==> config.mk <==
export PLATFORM = asap7
export DESIGN_NAME = ledwalker_n
export DESIGN_NICKNAME = d
export VERILOG_FILES = /design/src/rtl/ledwalker_n.sv
export SDC_FILE = /design/constraint.sdc
export NUM_CORES = 1
export LEC_CHECK = 0
export ABC_AREA = 1
export BUFFER_PORTS_ARGS = -buffer_cell BUFx2_ASAP7_75t_R
export CAP_MARGIN = 30
export CORE_UTILIZATION = 55
export CORNER = TC
export DETAILED_ROUTE_END_ITERATION = 16
export PLACE_DENSITY_LB_ADDON = 0.3
export SKIP_CTS_REPAIR_TIMING = 1
export SLEW_MARGIN = 5
export SYNTH_ARGS = -nofsm -noshare
export SYNTH_HDL_FRONTEND = slang
export SYNTH_SLANG_ARGS = --single-unit
==> constraint.sdc <==
# times in ps, capacitances in fF
create_clock -name i_clk -period 300 [get_ports i_clk]
set_input_delay 15 -clock i_clk [delete_from_list [all_inputs] [get_ports i_clk]]
set_output_delay 15 -clock i_clk [all_outputs]
set_load 2 [all_outputs]
==> src/rtl/ledwalker_n.sv <==
// ledwalker_n -- single-LED walker for board status displays.
//
// A lit LED steps across NLEDS outputs once every STEP_CLOCKS clocks, either
// bouncing between the two ends or wrapping around in a selectable direction.
// The walk can be paused without losing its place in the current interval.
//
// Optional feature macro: LEDWALKER_TRAIL_EN
//   defined   -> the previously lit LED glows dimly (25 % duty from a 3-bit
//                free-running PWM counter), so o_led is one- or two-hot.
//   undefined -> no PWM logic, o_led is strictly one-hot.
//
// Ports:
//   i_clk      system clock, all state changes on its rising edge
//   i_reset_n  asynchronous active-low reset (release expected synchronous)
//   i_en       1 = walk, 0 = pause (interval counter and position hold)
//   i_mode     0 = bounce, 1 = wrap
//   i_dir      wrap direction: 0 = up (index increasing), 1 = down
//   o_led      LED drive, one bit per LED
//   o_pos      index of the lit (head) LED
//   o_strobe   one-cycle pulse in the cycle after each step edge
module ledwalker_n #(
   parameter  int NLEDS       = 8,
   parameter  int STEP_CLOCKS = 6_250_000,
   localparam int PW          = $clog2(NLEDS),
   localparam int CW          = $clog2(STEP_CLOCKS)
) (
   input  logic             i_clk,
   input  logic             i_reset_n,
   input  logic             i_en,
   input  logic             i_mode,
   input  logic             i_dir,
   output logic [NLEDS-1:0] o_led,
   output logic [PW-1:0]    o_pos,
   output logic             o_strobe
);

   localparam logic [PW-1:0]    POS_LAST = PW'(NLEDS - 1);
   localparam logic [CW-1:0]    CNT_LAST = CW'(STEP_CLOCKS - 1);
   localparam logic [NLEDS-1:0] LED_ONE  = {{(NLEDS-1){1'b0}}, 1'b1};

   logic [CW-1:0]    cnt_q, cnt_d;
   logic [PW-1:0]    pos_q, pos_d;
   logic             dir_q, dir_d;      // 0 = moving up, 1 = moving down
   logic [NLEDS-1:0] led_q, led_d;      // head LED, registered one-hot
   logic             strobe_q, strobe_d;
   logic             step;

   assign step = i_en && (cnt_q == CNT_LAST);

   // Interval counter: holds while paused so the interval resumes, not restarts.
   always_comb begin
      cnt_d = cnt_q;
      if (i_en) begin
         cnt_d = step ? '0 : cnt_q + CW'(1);
      end
   end

   // Position / direction update. The end tests use >= / == so that an
   // out-of-range value can never persist, even for non-power-of-2 NLEDS.
   always_comb begin
      pos_d = pos_q;
      dir_d = dir_q;
      if (step) begin
         if (i_mode) begin
            dir_d = i_dir;
            if (!i_dir) begin
               pos_d = (pos_q >= POS_LAST) ? '0 : pos_q + PW'(1);
            end else begin
               pos_d = (pos_q == '0) ? POS_LAST : pos_q - PW'(1);
            end
         end else if (!dir_q) begin
            if (pos_q >= POS_LAST) begin
               pos_d = POS_LAST - PW'(1);
               dir_d = 1'b1;
            end else begin
               pos_d = pos_q + PW'(1);
            end
         end else begin
            if (pos_q == '0) begin
               pos_d = PW'(1);
               dir_d = 1'b0;
            end else begin
               pos_d = pos_q - PW'(1);
            end
         end
      end
   end

   // Decoded from next-state so the registered LED always matches o_pos.
   always_comb begin
      led_d    = LED_ONE << pos_d;
      strobe_d = step;
   end

   always_ff @(posedge i_clk or negedge i_reset_n) begin
      if (!i_reset_n) begin
         cnt_q    <= '0;
         pos_q    <= '0;
         dir_q    <= 1'b0;
         led_q    <= LED_ONE;
         strobe_q <= 1'b0;
      end else begin
         cnt_q    <= cnt_d;
         pos_q    <= pos_d;
         dir_q    <= dir_d;
         led_q    <= led_d;
         strobe_q <= strobe_d;
      end
   end

`ifdef LEDWALKER_TRAIL_EN
   logic [2:0]       pwm_q, pwm_d;
   logic [NLEDS-1:0] trail_q, trail_d;

   // The trail remembers the head that was lit before the latest step.
   always_comb begin
      pwm_d   = pwm_q + 3'd1;
      trail_d = step ? led_q : trail_q;
   end

   always_ff @(posedge i_clk or negedge i_reset_n) begin
      if (!i_reset_n) begin
         pwm_q   <= '0;
         trail_q <= '0;
      end else begin
         pwm_q   <= pwm_d;
         trail_q <= trail_d;
      end
   end

   // Trail shown in 2 of every 8 cycles -> 25 % duty.
   always_comb begin
      o_led = led_q | ((pwm_q < 3'd2) ? trail_q : '0);
   end
`else
   always_comb begin
      o_led = led_q;
   end
`endif

   assign o_pos    = pos_q;
   assign o_strobe = strobe_q;

endmodule

# [Yosys cells after proc, flatten, opt, wreduce, memory -nomap -nowiden]
# Index checks and enable logic that the tools add are counted.
[classes] order_cmp=1 n_eq_ne=1 shifts=1 reduce_logical=2 muxes=13 add_sub_neg=3
[ops] cell="$mux W3" count=8
[ops] cell="$add A23 B1 Y23 const B" count=1
[ops] cell="$eq A23 B23 Y1 const B" count=1
[ops] cell="$mux W23" count=1
[ops] cell="$shl A1 B3 Y8 const A" count=1
[ops] cell="$mux W1" count=4
[ops] cell="$add A3 B1 Y3 const B" count=1
[ops] cell="$ge A3 B3 Y1 const B" count=1
[ops] cell="$logic_not A3 Y1" count=1
[ops] cell="$sub A3 B1 Y3 const B" count=1
[ops] cell="$logic_and A1 B1 Y1" count=1
[word_totals] reg_bits=36 inputBits=5

# [Depth between registers and ports, before layout]
# Gate-level depths: netlist of the first run.
[logic_depth] ltp_word=6 mapped_depth=10 depth_no_buf=9

# [Worst setup path after synthesis of the first run]
# OpenSTA, ideal clock, no wires.
[synth_timing] kind="register to register" from="reg cnt_q[13]" to="reg led_q[3], in the netlist o_led[3]" setup_slack_ps=13.7 period_less_slack_ps=286.3 setup_time_ps=22.8 stages_incl_launch_ff=10 path_buffers=0 arrival_time_ps=263.5 required_time_ps=277.2 path_cell_list="DFFASRHQNx1 -> INVx3 -> NOR2x2 -> NAND2x2 -> NOR2x2 -> NAND2x2 -> NOR2x2 -> XOR2x2 -> OAI21x1 -> NOR2x1"
[synth_via] elab_chain_len=4
[synth_rtl] item="start, declared" line="41" source="logic [CW-1:0] cnt_q, cnt_d;"
[synth_rtl] item="start signal, assigned" line="103" source="cnt_q <= cnt_d;"
[synth_rtl] item="$eq A23 B23 Y1" line="48" source="assign step = i_en && (cnt_q == CNT_LAST);"
[synth_rtl] item="$logic_and A1 B1 Y1" line="48"
[synth_rtl] item="net step" line="46" source="logic step;"
[synth_rtl] item="$mux W3" line="63" source="if (step) begin"
[synth_rtl] item="net pos_d[0]" line="42" source="logic [PW-1:0] pos_q, pos_d;"
[synth_rtl] item="$shl A1 B3 Y8" line="91" source="led_d = LED_ONE << pos_d;"
[synth_rtl] item="net led_d[3]" line="44" source="logic [NLEDS-1:0] led_q, led_d;"
[synth_rtl] item="end signal, assigned" line="106" source="led_q <= led_d;"
[synth_rtl] item="end, declared" line="44"
# The timed path passes the listed nets, and every way through them passes these cells.
# A chain may end at the register's enable or synchronous reset.

# [Worst setup path after layout of the first run]
[layout_timing] from="reg cnt_q[1]" to="reg cnt_q[22]"
[layout_via] elab_chain_len=3 elab_cells_between_ends=4 cone_classes="add/sub (1); eq/ne (1); mux (1); reduce/logical (1)"
[layout_rtl] item="parallel branches: the longest is 2 deep, another holds $add A23 B1 Y23"
[layout_rtl] item="$mux W23 *" line="54" source="cnt_d = step ? '0 : cnt_q + CW'(1);"
# Mark *: on every way between the ends.

==> report_table.html, run 1 <==
<table>
<tr><th>Metric</th><th>Value</th></tr>
<tr><th colspan="2">Status</th></tr>
<tr><td>Outcome</td><td>finished, violations left</td></tr>
<tr><td>Violated checks</td><td>negative hold slack</td></tr>
<tr><th colspan="2">Critical path</th></tr>
<tr><td>Category of cells accounting for the largest share of critical-path delay</td><td>simple AND/OR/NAND/NOR gates</td></tr>
<tr><td>Setup slack of the worst register-to-register path</td><td>between 10 and 15 ps</td></tr>
<tr><td>Cell type with the highest occurrence count on the critical path</td><td>AND2x2</td></tr>
<tr><td>CP max stage cell</td><td>DFFASRHQNx1</td></tr>
<tr><td>Startpoint kind of the worst setup timing path</td><td>flop</td></tr>
<tr><td>Required time of the worst setup path</td><td>338 ps</td></tr>
<tr><td>Critical path endpoint</td><td>cnt_q[22]</td></tr>
<tr><td>Reg-to-reg endpoint</td><td>cnt_q[22]</td></tr>
<tr><td>Beginning of the critical path</td><td>cnt_q[1]</td></tr>
<tr><td>Count of cell instances traversed by the critical path</td><td>8</td></tr>
<tr><td>Delay of the slowest critical-path stage</td><td>79 ps</td></tr>
<tr><td>Reg-to-Reg Start</td><td>cnt_q[1]</td></tr>
<tr><td>Critical Path End Type</td><td>flop</td></tr>
<tr><td>Count of cells along the worst register-to-register path</td><td>8</td></tr>
<tr><td>Critical path arrival</td><td>326 ps</td></tr>
<tr><td>Peak fanout along the critical path</td><td>6</td></tr>
<tr><td>Worst path bufs/invs</td><td>1</td></tr>
<tr><td>Cell-by-cell trace of the critical path</td><td>NOR2x2, NAND2x2, BUFx3, NOR2x1, NAND3x1, OR2x2, AND2x2, AND2x2</td></tr>
<tr><td>Crit Path Category</td><td>reg -&gt; reg</td></tr>
<tr><th colspan="2">Synthesis</th></tr>
<tr><td>Area share of and/or/nand/nor cells after synthesis</td><td>41.0%</td></tr>
<tr><td>Leading cell type by number of instances after synthesis</td><td>INVx1</td></tr>
<tr><td>Largest family of logic cells by synthesized area</td><td>simple AND/OR/NAND/NOR gates</td></tr>
<tr><td>Count of unique library cells instantiated by Yosys</td><td>31</td></tr>
<tr><td>Fraction of registers with async set or reset after synthesis</td><td>between 90% and 100%</td></tr>
<tr><td>Area share of the largest cell type after synthesis</td><td>36.6%</td></tr>
<tr><td>Biggest area consumer among synthesized cells</td><td>DFFASRHQNx1</td></tr>
<tr><td>Most common library cells after synthesis</td><td>44 x INVx1, 39 x NOR2x1, 36 x DFFASRHQNx1, 36 x NAND2x1, 14 x OAI21x1</td></tr>
<tr><td>Per-instance average area after synthesis</td><td>0.134 um^2</td></tr>
<tr><td>Total standard cell area after synthesis</td><td>37.2 um^2</td></tr>
<tr><td>Area fraction in compound gates after synthesis</td><td>10.3%</td></tr>
<tr><td>Portion of the post-synthesis area used by sequential elements</td><td>36.6%</td></tr>
<tr><td>Count of synthesis-stage warnings from yosys</td><td>1</td></tr>
<tr><td>Register bit total from synthesis</td><td>36</td></tr>
<tr><td>Synth area leaders</td><td>DFFASRHQNx1 37%, NOR2x1 9.2%, NAND2x1 8.5%, INVx1 5.2%, OAI21x1 4.4%</td></tr>
<tr><td>Main synth FF type</td><td>DFFASRHQNx1</td></tr>
<tr><td>Cells after synthesis</td><td>around 280</td></tr>
<tr><td>Adder-cell share of the synthesized area</td><td>0%</td></tr>
<tr><td>XOR/XNOR Fraction of Synth Area</td><td>4.31%</td></tr>
<tr><th colspan="2">Clock tree</th></tr>
<tr><td>Clk buf depth</td><td>2</td></tr>
<tr><td>Clock tree from TritonCTS</td><td>built</td></tr>
<tr><td>TritonCTS Sinks</td><td>36</td></tr>
<tr><td>H-tree depth</td><td>2</td></tr>
<tr><td>Buffer type at the clock tree root</td><td>BUFx2</td></tr>
<tr><td>Clock transition at path regs</td><td>39 ps</td></tr>
<tr><td>Clock network latency to the later pin of the worst-skew pair</td><td>55 ps</td></tr>
<tr><td>TritonCTS Buffers</td><td>5</td></tr>
<tr><th colspan="2">Timing</th></tr>
<tr><td>Measured slew at the worst slew-check pin</td><td>160 ps</td></tr>
<tr><td>Share of the cycle needed by the critical path after routing</td><td>95.8%</td></tr>
<tr><td>Setup repair after global routing missed its margin</td><td>no</td></tr>
<tr><td>Slew Limit Headroom</td><td>50.0%</td></tr>
<tr><td>Achievable clock frequency</td><td>between 3000 and 4000 MHz</td></tr>
<tr><td>Worst-case clock skew</td><td>6.83 ps</td></tr>
<tr><td>Setup TNS</td><td>0 ps</td></tr>
<tr><td>Max Slew Vio Count</td><td>0</td></tr>
<tr><td>Endpoints failing hold</td><td>8</td></tr>
<tr><td>Post-layout min period</td><td>between 200 and 300 ps</td></tr>
<tr><td>Worst hold slack across all endpoints</td><td>-0.861 ps</td></tr>
<tr><td>Final setup fails</td><td>0</td></tr>
<tr><th colspan="2">Power and ir drop</th></tr>
<tr><td>Power density over the cells</td><td>8060 nW/um^2</td></tr>
<tr><td>Power share of the sequential group</td><td>between 40% and 50%</td></tr>
<tr><td>Relative contribution of the clock network to total power</td><td>between 20% and 30%</td></tr>
<tr><td>Switch Pwr</td><td>approximately 0.14 mW</td></tr>
<tr><td>Comb pwr share</td><td>34.2%</td></tr>
<tr><td>Leakage power summed over all cells</td><td>33.3 nW</td></tr>
<tr><td>Pint</td><td>roughly 0.22 mW</td></tr>
<tr><td>Maximum resistive drop on vdd</td><td>2830 uV</td></tr>
<tr><td>Switching Fraction</td><td>around two fifths</td></tr>
<tr><th colspan="2">Floorplanning</th></tr>
<tr><td>Placement Rows</td><td>30</td></tr>
<tr><td>Effective utilization at floorplan</td><td>56.4%</td></tr>
<tr><td>I/O pin total</td><td>17</td></tr>
<tr><td>Area of the core region</td><td>66.0 um^2</td></tr>
<tr><td>Die Span Y</td><td>10.2 um</td></tr>
<tr><td>Die ar.</td><td>about 100 um^2</td></tr>
<tr><td>Die Span X</td><td>about 10 um</td></tr>
<tr><th colspan="2">Routing</th></tr>
<tr><td>1st-iter DRT viols</td><td>37</td></tr>
<tr><td>Aggregate routed wire length</td><td>~620 um</td></tr>
<tr><td>Length of the first detailed-routing pass in iterations</td><td>3</td></tr>
<tr><td>Detailed-route via count</td><td>2,446</td></tr>
<tr><td>Number of nets still failing antenna checks after routing</td><td>0</td></tr>
<tr><td>Number of vias per cell</td><td>slightly below 6</td></tr>
<tr><td>DRC violation count after routing</td><td>0</td></tr>
<tr><td>Routed wire length on M3</td><td>337 um</td></tr>
<tr><td>Sum of routed wire segments on M2</td><td>230 um</td></tr>
<tr><td>Average wire length per cell after detail routing</td><td>approximately 1.5 um</td></tr>
<tr><td>Top routing layer in use</td><td>M5</td></tr>
<tr><td>M4 layer wire length in the routed design</td><td>44 um</td></tr>
<tr><th colspan="2">Global route</th></tr>
<tr><td>Grt ovf</td><td>0</td></tr>
<tr><td>Global-route total usage across every layer</td><td>8.01%</td></tr>
<tr><td>First-pass GRT wire length</td><td>1.04 mm</td></tr>
<tr><td>Largest net degree at the start of global routing</td><td>37</td></tr>
<tr><td>Via count of the first global-routing pass</td><td>2,286</td></tr>
<tr><th colspan="2">Layout</th></tr>
<tr><td>Non-Filler Instances</td><td>416</td></tr>
<tr><td>Share of final-layout standard cells stronger than drive strength 1</td><td>26.4%</td></tr>
<tr><td>Area overhead of the layout relative to synthesis</td><td>18.0%</td></tr>
<tr><td>Final Instance Area</td><td>43.9 um^2</td></tr>
<tr><td>Number of nets in the final layout</td><td>360</td></tr>
<tr><td>Number of antenna cells inserted</td><td>0</td></tr>
<tr><th colspan="2">Worst hold path</th></tr>
<tr><td>Hold/Removal Path Class</td><td>in -&gt; async</td></tr>
<tr><th colspan="2">Place</th></tr>
<tr><td># placed instances</td><td>400</td></tr>
<tr><td>Area post-placement</td><td>approximately 43 um^2</td></tr>
<tr><td>Post-DP HPWL</td><td>500 um</td></tr>
<tr><td>Number of I/O port buffers</td><td>16</td></tr>
<tr><td>Weighted congestion reported at the end of routability-driven placement</td><td>0.565</td></tr>
<tr><th colspan="2">Run</th></tr>
<tr><td>Maximum Capacitance Violations</td><td>0</td></tr>
</table>
-- power by group through the flow --
stage | sequential [mW] | clock, mW | combinational (mW)
3_3_place_gp | 0.151 | 0 | 0.109
4_1_cts | 0.148 | 0.0863 | 0.110
2_1_floorplan | 0.154 | 0 | 0.0839
3_5_place_dp | 0.152 | 0 | 0.111
5_1_grt | 0.148 | 0.0904 | 0.127
6_report | 0.147 | 0.0859 | 0.121
-- through the flow --
step | worst slack (ps) | utilization, % | power (mW)
2_1_floorplan | 13.7 | - | 0.238
3_3_place_gp | 13.3 | 64.4 | 0.260
3_5_place_dp | 5.46 | 64.4 | 0.262
4_1_cts | 1.49 | 65.5 | 0.345
5_1_grt | 5.20 | 66.5 | 0.366
6_report | 12.5 | 66.5 | 0.354
-- worst min-delay path by stage --
| stage | from | end | cells after the start |
|---|---|---|---|
| 3_3_place_gp | i_reset_n | cnt_q[14] | 1 |
| 4_1_cts | i_reset_n | cnt_q[10] | 1 |
| 2_1_floorplan | i_reset_n | o_led[0] | 0 |
| 5_1_grt | i_reset_n | cnt_q[14] | 2 |
| 6_report | i_reset_n | cnt_q[15] | 2 |
| 3_5_place_dp | i_reset_n | cnt_q[14] | 1 |
-- cells in the final DEF, fill, tap and decap left out, drive strengths merged, types with 8 or more instances in the layout --
master / netlist / layout
DFFASRHQN: 36 / 36
AND3: 12 / 12
NAND3: 12 / 12
NOR3: 10 / 10
AOI21: 9 / 9
TIEHI: 1 / 36
NOR2: 47 / 47
XOR2: 9 / 9
OAI21: 14 / 14
INV: 50 / 52
NAND2: 41 / 41
AND2: 8 / 8
BUF: 4 / 45
-- per-layer routing --
metal,vias to the layer above,track usage [%]
M4,11,2.04
M1,982,-
M3,86,17.5
M5,0,1.79
M7,-,0
M6,0,0
M2,1367,17.4
-- final cells by class --
type                       count  area, um^2
inverter                      50        2.42
timing repair buffer          39        3.15
fill                         363        22.1
sequential                    36        13.6
tap                           60        1.75
tie                           36        1.57
multi-input combinational    187        20.7
clock buffer                   6       0.569
clock inverter                 2       0.160
-- flip-flops by register name (all words and copies together) (netlist names) --
name / cells
dir_q: 1
o_pos: 3
o_led: 8
o_strobe: 1
cnt_q: 23
-- kinds of logic (layout without fill, tap and decap cells) --
kind of cell	count (synthesis)	after routing
flip-flops	36	36
AO/OA/AOI/OAI	34	34
other	1	36
buffers and inverters	54	97
AND/OR/NAND/NOR	143	143
XOR/XNOR	10	10
No activity file was read; power rests on OpenSTA's default activity.
==> run 2, diff against run 1 <==
--- a/config.mk
+++ b/config.mk
@@ -13,3 +13,3 @@
 export DETAILED_ROUTE_END_ITERATION = 16
-export PLACE_DENSITY_LB_ADDON = 0.3
+export PLACE_DENSITY = 0.81
 export SKIP_CTS_REPAIR_TIMING = 1
==> constraint.sdc (replaced) <==
# times in ps, capacitances in fF
create_clock -name i_clk -period 280 [get_ports i_clk]
set_input_delay 14 -clock i_clk [delete_from_list [all_inputs] [get_ports i_clk]]
set_output_delay 14 -clock i_clk [all_outputs]
set_load 0.5 [all_outputs]
==> run 2 against run 1 <==
Net effect: the flow now finishes without violations; non-clock buffer count increased by 24; final cell count increased by 5.8%; highest routed layer unchanged; largest power group unchanged; clock-buffer cell count increased by 1; global-route usage increased by 0.42 points; combinational power increased by 17%.
==> report_table.html, run 2 (synthesized netlist as in run 1, its figures left out) <==
<table>
<tr><th>Metric</th><th>Value</th></tr>
<tr><th colspan="2">Critical path</th></tr>
<tr><td>Critical Path End Type</td><td>flop</td></tr>
<tr><td>Peak fanout along the critical path</td><td>4</td></tr>
<tr><td>Crit Path Category</td><td>reg -&gt; reg</td></tr>
<tr><td>Cell-by-cell trace of the critical path</td><td>NAND2x1, NOR2x1, NAND3x2, NOR2x2, XOR2x2, BUFx3, NOR3x1</td></tr>
<tr><td>CP max stage cell</td><td>DFFASRHQNx1</td></tr>
<tr><td>Delay of the slowest critical-path stage</td><td>82 ps</td></tr>
<tr><td>Beginning of the critical path</td><td>cnt_q[8]</td></tr>
<tr><td>Category of cells accounting for the largest share of critical-path delay</td><td>simple AND/OR/NAND/NOR gates</td></tr>
<tr><td>Critical path arrival</td><td>314 ps</td></tr>
<tr><td>Startpoint kind of the worst setup timing path</td><td>flop</td></tr>
<tr><td>Reg-to-Reg Start</td><td>cnt_q[8]</td></tr>
<tr><td>Required time of the worst setup path</td><td>316 ps</td></tr>
<tr><td>Worst path bufs/invs</td><td>1</td></tr>
<tr><th colspan="2">Timing</th></tr>
<tr><td>Slew Limit Headroom</td><td>71.6%</td></tr>
<tr><td>Share of the cycle needed by the critical path after routing</td><td>~99%</td></tr>
<tr><td>Max Slew Vio Count</td><td>0</td></tr>
<tr><td>Worst-case clock skew</td><td>5.39 ps</td></tr>
<tr><td>Final WS setup</td><td>approximately 2.2 ps</td></tr>
<tr><td>Achievable clock frequency</td><td>~3600 MHz</td></tr>
<tr><td>Post-layout min period</td><td>278 ps</td></tr>
<tr><td>Measured slew at the worst slew-check pin</td><td>91.0 ps</td></tr>
<tr><td>Final setup fails</td><td>0</td></tr>
<tr><td>Endpoints failing hold</td><td>0</td></tr>
<tr><td>Setup repair after global routing missed its margin</td><td>yes</td></tr>
<tr><th colspan="2">Layout</th></tr>
<tr><td>Max FFs per register</td><td>23</td></tr>
<tr><td>Non-Filler Instances</td><td>440</td></tr>
<tr><td>Highest-count cells in the layout ignoring fill and taps</td><td>40 x INVx1, 40 x BUFx3, 38 x NOR2x1</td></tr>
<tr><td>Number of antenna cells inserted</td><td>0</td></tr>
<tr><td>Number of nets in the final layout</td><td>around 380</td></tr>
<tr><td>Share of final-layout standard cells stronger than drive strength 1</td><td>32.6%</td></tr>
<tr><td>End-of-flow core utilization</td><td>70.3%</td></tr>
<tr><td>Register with the highest flop count</td><td>cnt_q</td></tr>
<tr><td>Area overhead of the layout relative to synthesis</td><td>24.7%</td></tr>
<tr><td>Final Instance Area</td><td>46.4 um^2</td></tr>
<tr><th colspan="2">Routing</th></tr>
<tr><td>Number of nets still failing antenna checks after routing</td><td>0</td></tr>
<tr><td>Detailed-route via count</td><td>approximately 2,600</td></tr>
<tr><td>Number of vias per cell</td><td>approximately 6</td></tr>
<tr><td>Length of the first detailed-routing pass in iterations</td><td>2</td></tr>
<tr><td>Average wire length per cell after detail routing</td><td>~1.6 um</td></tr>
<tr><td>1st-iter DRT viols</td><td>37</td></tr>
<tr><td>Aggregate routed wire length</td><td>694 um</td></tr>
<tr><td>DRC violation count after routing</td><td>0</td></tr>
<tr><th colspan="2">Floorplanning</th></tr>
<tr><td>Area of the core region</td><td>66.0 um^2</td></tr>
<tr><td>Effective utilization at floorplan</td><td>about 56%</td></tr>
<tr><td>Die Span Y</td><td>10.2 um</td></tr>
<tr><td>Die ar.</td><td>105 um^2</td></tr>
<tr><td>Die Span X</td><td>10.2 um</td></tr>
<tr><td>I/O pin total</td><td>17</td></tr>
<tr><td>Placement Rows</td><td>30</td></tr>
<tr><th colspan="2">Place</th></tr>
<tr><td>Post-Place Worst Slack</td><td>3.33 ps</td></tr>
<tr><td>Area post-placement</td><td>about 44 um^2</td></tr>
<tr><td>Post-DP HPWL</td><td>538 um</td></tr>
<tr><td>Weighted congestion reported at the end of routability-driven placement</td><td>just under 0.6</td></tr>
<tr><td>Number of I/O port buffers</td><td>16</td></tr>
<tr><td># placed instances</td><td>415</td></tr>
<tr><th colspan="2">Worst hold path</th></tr>
<tr><td>Hold/Removal Path Class</td><td>in -&gt; reg</td></tr>
<tr><td>Hold path start</td><td>i_dir</td></tr>
<tr><th colspan="2">Global route</th></tr>
<tr><td>First-pass GRT wire length</td><td>1.10 mm</td></tr>
<tr><td>Grt M2 use</td><td>around 18%</td></tr>
<tr><td>Via count of the first global-routing pass</td><td>about 2,400</td></tr>
<tr><td>M3 routing resource usage after global routing</td><td>18.3%</td></tr>
<tr><td>GR M4 Demand/Resource</td><td>under 10%</td></tr>
<tr><td>Largest net degree at the start of global routing</td><td>23</td></tr>
<tr><td>Most heavily used metal layer in global routing</td><td>M2</td></tr>
<tr><td>Grt ovf</td><td>0</td></tr>
<tr><td>Global-route total usage across every layer</td><td>8.43%</td></tr>
<tr><th colspan="2">Power and ir drop</th></tr>
<tr><td>Leakage power summed over all cells</td><td>approximately 38 nW</td></tr>
<tr><td>Maximum resistive drop on vdd</td><td>2610 uV</td></tr>
<tr><td>Power density over the cells</td><td>just under 9000 nW/um^2</td></tr>
<tr><td>PnR Total Power</td><td>approximately 0.4 mW</td></tr>
<tr><th colspan="2">Clock tree</th></tr>
<tr><td>Clock network latency to the later pin of the worst-skew pair</td><td>54 ps</td></tr>
<tr><td>Buffer type at the clock tree root</td><td>BUFx2</td></tr>
<tr><td>TritonCTS Buffers</td><td>5</td></tr>
<tr><td>H-tree depth</td><td>2</td></tr>
<tr><td>Clock transition at path regs</td><td>between 30 and 40 ps</td></tr>
<tr><td>Clock tree from TritonCTS</td><td>built</td></tr>
<tr><td>TritonCTS Sinks</td><td>36</td></tr>
<tr><td>Clk buf depth</td><td>2</td></tr>
<tr><th colspan="2">Status</th></tr>
<tr><td>Outcome</td><td>finished clean</td></tr>
<tr><th colspan="2">Run</th></tr>
<tr><td>Maximum Capacitance Violations</td><td>0</td></tr>
</table>
run 2: report_power, final:
part	leakage (nW)	internal, mW	switching (mW)
Clock	1.08	0.0503	0.0541
Sequential	6.06	0.137	0.0194
Combinational	30.9	0.0657	0.0766
Total	38.0	0.253	0.150
run 2: worst register-to-register path: cells and delay by family (launching register included):
kind	cells	stage delay, ps
XOR/XNOR	1	35
buffers and inverters	1	23
flip-flops	1	82
AND/OR/NAND/NOR	5	119
run 2: worst paths after layout:
path	to	slack, ps	cells past startpoint
min	dir_q	9	4
min reg2reg	cnt_q[18]	79	2
max reg2reg	o_led[0]	2	7
min in group asynchronous	o_led[0]	11	5
max in group asynchronous	o_led[2]	219	5
max	o_led[0]	2	7
run 2: metrics by stage:
stage                     setup TNS (ps)  hold WS (ps)
final                                  0          8.63
after global routing               -17.4          7.64
after CTS                          -7.92         -32.7
after detailed placement               0          31.6
after global placement                 0          31.3
after floorplan                    -20.7         -12.7
run 2: cell type report:
class	count	area, um^2
Tie cell	36	1.57
Fill cell	339	19.6
Timing Repair Buffer	63	5.25
Clock inverter	1	0.102
Clock buffer	7	0.773
Multi-Input combinational cell	187	20.9
Tap cell	60	1.75
Sequential cell	36	13.6
Inverter	50	2.48
run 2: layer usage:
layer	wire length [um]	up-vias
M7	0	-
M6	0	0
M5	12	0
M4	68	13
M3	378	162
M2	234	1440
M1	-	1029
==> run 3, diff against run 2 <==
==> constraint.sdc (replaced) <==
# times in ps, capacitances in fF
create_clock -name i_clk -period 300 [get_ports i_clk]
set_input_delay 30 -clock i_clk [delete_from_list [all_inputs] [get_ports i_clk]]
set_output_delay 30 -clock i_clk [all_outputs]
set_load 0.5 [all_outputs]
==> run 3 against run 2 <==
Net effect: sequential share of layout area grew 1.6 points; utilization down 3.6 points; clock-buffer cell count is 1 lower; critical endpoint is now o_led[7]; largest cell class unchanged.
==> report_table.html, run 3 (synthesized netlist as in run 1, its figures left out) <==
<table>
<tr><th>Metric</th><th>Value</th></tr>
<tr><th colspan="2">Status</th></tr>
<tr><td>Outcome</td><td>finished clean</td></tr>
<tr><th colspan="2">Critical path</th></tr>
<tr><td>Critical Path End Type</td><td>flop</td></tr>
<tr><td>Cell-by-cell trace of the critical path</td><td>INVx2, NOR2x2, NAND2x2, NOR2x2, NAND2x2, NOR2x2, XOR2x2, OAI21x1, NOR2x1</td></tr>
<tr><td>Count of cell instances traversed by the critical path</td><td>9</td></tr>
<tr><td>Count of cells along the worst register-to-register path</td><td>9</td></tr>
<tr><td>Peak fanout along the critical path</td><td>7</td></tr>
<tr><td>CP max stage cell</td><td>DFFASRHQNx1</td></tr>
<tr><td>Crit Path Category</td><td>reg -&gt; reg</td></tr>
<tr><td>Startpoint kind of the worst setup timing path</td><td>flop</td></tr>
<tr><td>Cell type with the highest occurrence count on the critical path</td><td>NOR2x2</td></tr>
<tr><td>Critical path arrival</td><td>326 ps</td></tr>
<tr><td>Delay of the slowest critical-path stage</td><td>76 ps</td></tr>
<tr><td>Category of cells accounting for the largest share of critical-path delay</td><td>simple AND/OR/NAND/NOR gates</td></tr>
<tr><td>Required time of the worst setup path</td><td>338 ps</td></tr>
<tr><td>Worst path bufs/invs</td><td>1</td></tr>
<tr><th colspan="2">Clock tree</th></tr>
<tr><td>H-tree depth</td><td>2</td></tr>
<tr><td>Buffer type at the clock tree root</td><td>BUFx2</td></tr>
<tr><td>Clk buf depth</td><td>2</td></tr>
<tr><td>TritonCTS Buffers</td><td>5</td></tr>
<tr><td>Clock network latency to the later pin of the worst-skew pair</td><td>between 50 and 60 ps</td></tr>
<tr><td>Clock transition at path regs</td><td>between 30 and 40 ps</td></tr>
<tr><td>TritonCTS Sinks</td><td>36</td></tr>
<tr><td>Clock tree from TritonCTS</td><td>built</td></tr>
<tr><th colspan="2">Layout</th></tr>
<tr><td>End-of-flow core utilization</td><td>66.7%</td></tr>
<tr><td>Highest-count cells in the layout ignoring fill and taps</td><td>43 x INVx1, 39 x NOR2x1, 36 x NAND2x1, 36 x DFFASRHQNx1, 36 x TIEHIx1</td></tr>
<tr><td>Number of antenna cells inserted</td><td>0</td></tr>
<tr><td>Max FFs per register</td><td>23</td></tr>
<tr><td>Share of final-layout standard cells stronger than drive strength 1</td><td>a little over a quarter</td></tr>
<tr><td>Commonest non-fill, non-tap cell in the layout</td><td>INVx1</td></tr>
<tr><td>Number of nets in the final layout</td><td>361</td></tr>
<tr><td>Final Instance Area</td><td>44.0 um^2</td></tr>
<tr><td>FILL cells</td><td>380</td></tr>
<tr><td>Register with the highest flop count</td><td>cnt_q</td></tr>
<tr><td>Area used by multi-input combinational logic</td><td>20.7 um^2</td></tr>
<tr><td>Flip-flop and latch area</td><td>approximately 14 um^2</td></tr>
<tr><td>Area overhead of the layout relative to synthesis</td><td>18.2%</td></tr>
<tr><th colspan="2">Timing</th></tr>
<tr><td>Slew Limit Headroom</td><td>between 70% and 80%</td></tr>
<tr><td>Achievable clock frequency</td><td>3460 MHz</td></tr>
<tr><td>Endpoints failing hold</td><td>0</td></tr>
<tr><td>Worst hold slack across all endpoints</td><td>around 6.7 ps</td></tr>
<tr><td>Max Slew Vio Count</td><td>0</td></tr>
<tr><td>Share of the cycle needed by the critical path after routing</td><td>96.2%</td></tr>
<tr><td>Setup repair after global routing missed its margin</td><td>yes</td></tr>
<tr><td>Final setup fails</td><td>0</td></tr>
<tr><td>Measured slew at the worst slew-check pin</td><td>between 70 and 80 ps</td></tr>
<tr><td>Worst-case clock skew</td><td>about 5.5 ps</td></tr>
<tr><td>Post-layout min period</td><td>289 ps</td></tr>
<tr><th colspan="2">Place</th></tr>
<tr><td>Area post-placement</td><td>42.6 um^2</td></tr>
<tr><td>Post-DP HPWL</td><td>just over 500 um</td></tr>
<tr><td>Number of I/O port buffers</td><td>16</td></tr>
<tr><td>Weighted congestion reported at the end of routability-driven placement</td><td>0.555</td></tr>
<tr><th colspan="2">Routing</th></tr>
<tr><td>Length of the first detailed-routing pass in iterations</td><td>2</td></tr>
<tr><td>DRC violation count after routing</td><td>0</td></tr>
<tr><td>Average wire length per cell after detail routing</td><td>between 1.5 and 2 um</td></tr>
<tr><td>Detailed-route via count</td><td>2,452</td></tr>
<tr><td>Aggregate routed wire length</td><td>632 um</td></tr>
<tr><td>Number of vias per cell</td><td>5.88</td></tr>
<tr><td>1st-iter DRT viols</td><td>42</td></tr>
<tr><td>Number of nets still failing antenna checks after routing</td><td>0</td></tr>
<tr><th colspan="2">Global route</th></tr>
<tr><td>Largest net degree at the start of global routing</td><td>23</td></tr>
<tr><td>First-pass GRT wire length</td><td>about 1.1 mm</td></tr>
<tr><td>Via count of the first global-routing pass</td><td>2,316</td></tr>
<tr><td>Grt ovf</td><td>0</td></tr>
<tr><td>Global-route total usage across every layer</td><td>8.09%</td></tr>
<tr><th colspan="2">Floorplanning</th></tr>
<tr><td>Die Span Y</td><td>10.2 um</td></tr>
<tr><td>Die ar.</td><td>between 100 and 150 um^2</td></tr>
<tr><td>Effective utilization at floorplan</td><td>56.4%</td></tr>
<tr><td>Die Span X</td><td>10.2 um</td></tr>
<tr><td>I/O pin total</td><td>17</td></tr>
<tr><td>Area of the core region</td><td>66.0 um^2</td></tr>
<tr><td>Placement Rows</td><td>30</td></tr>
<tr><th colspan="2">Power and ir drop</th></tr>
<tr><td>Leakage power summed over all cells</td><td>around 33 nW</td></tr>
<tr><td>Maximum resistive drop on vdd</td><td>2570 uV</td></tr>
<tr><td>Power density over the cells</td><td>approximately 8100 nW/um^2</td></tr>
<tr><th colspan="2">Run</th></tr>
<tr><td>Maximum Capacitance Violations</td><td>0</td></tr>
<tr><th colspan="2">Worst hold path</th></tr>
<tr><td>Hold/Removal Path Class</td><td>in -&gt; async</td></tr>
</table>
run 3: cell count changes in the layout (fill, tap and decap cells not counted), moves of 3 or more:
cell   before  now
INVx1      40   43
BUFx3      40   21
INVx2       6    3
BUFx2      27   24
run 3: final timing paths:
check	from	endpoint	slack, ps
max in group asynchronous	i_reset_n	cnt_q[3]	220
worst max-delay path	cnt_q[21]	o_led[7]	11
worst max register to register	cnt_q[21]	o_led[7]	11
min in group i_clk	i_en	cnt_q[0]	16
worst min-delay path	i_reset_n	dir_q	7
worst min register to register	cnt_q[18]	cnt_q[18]	68
run 3: through the flow:
step	setup WS (ps)	TNS [ps]	total power [mW]	instances
5_1_grt	-0.782	-0.899	0.368	417
3_5_place_dp	6.09	0	0.263	401
4_1_cts	2.16	0	0.347	409
2_1_floorplan	13.7	0	0.238	313
6_report	11.3	0	0.356	417
3_3_place_gp	14.2	0	0.262	401
run 3: area by class of cell:
type / instances / share of cell area, %
clock buffer: 6 / 1.29
tie: 36 / 3.58
sequential: 36 / 31.0
tap: 60 / 3.97
clock inverter: 2 / 0.364
multi-input combinational: 187 / 47.0
inverter: 50 / 5.53
timing repair buffer: 40 / 7.32
run 3: worst reg2reg max path: cells and delay by family (launching register included):
kind,cells,stage delay [ps]
AOI/OAI and AO/OA,1,19
buffers and inverters,1,20
DFF,1,76
and+or+nand+nor,6,109
xor gates and xnor gates,1,48
run 3: power by group:
group          total [mW]  switching, mW  internal, mW
clock              0.0860         0.0521        0.0339
combinational       0.123         0.0650        0.0581
sequential          0.147         0.0190         0.128
total               0.356          0.136         0.220
run 3: metal layers:
| layer | routed length (um) | GRT usage (%) |
|---|---|---|
| M2 | 229 | 17.5 |
| M3 | 344 | 17.8 |
| M4 | 49 | 1.92 |
| M5 | 9 | 1.88 |
| M6 | 0 | 0 |
| M7 | 0 | 0 |
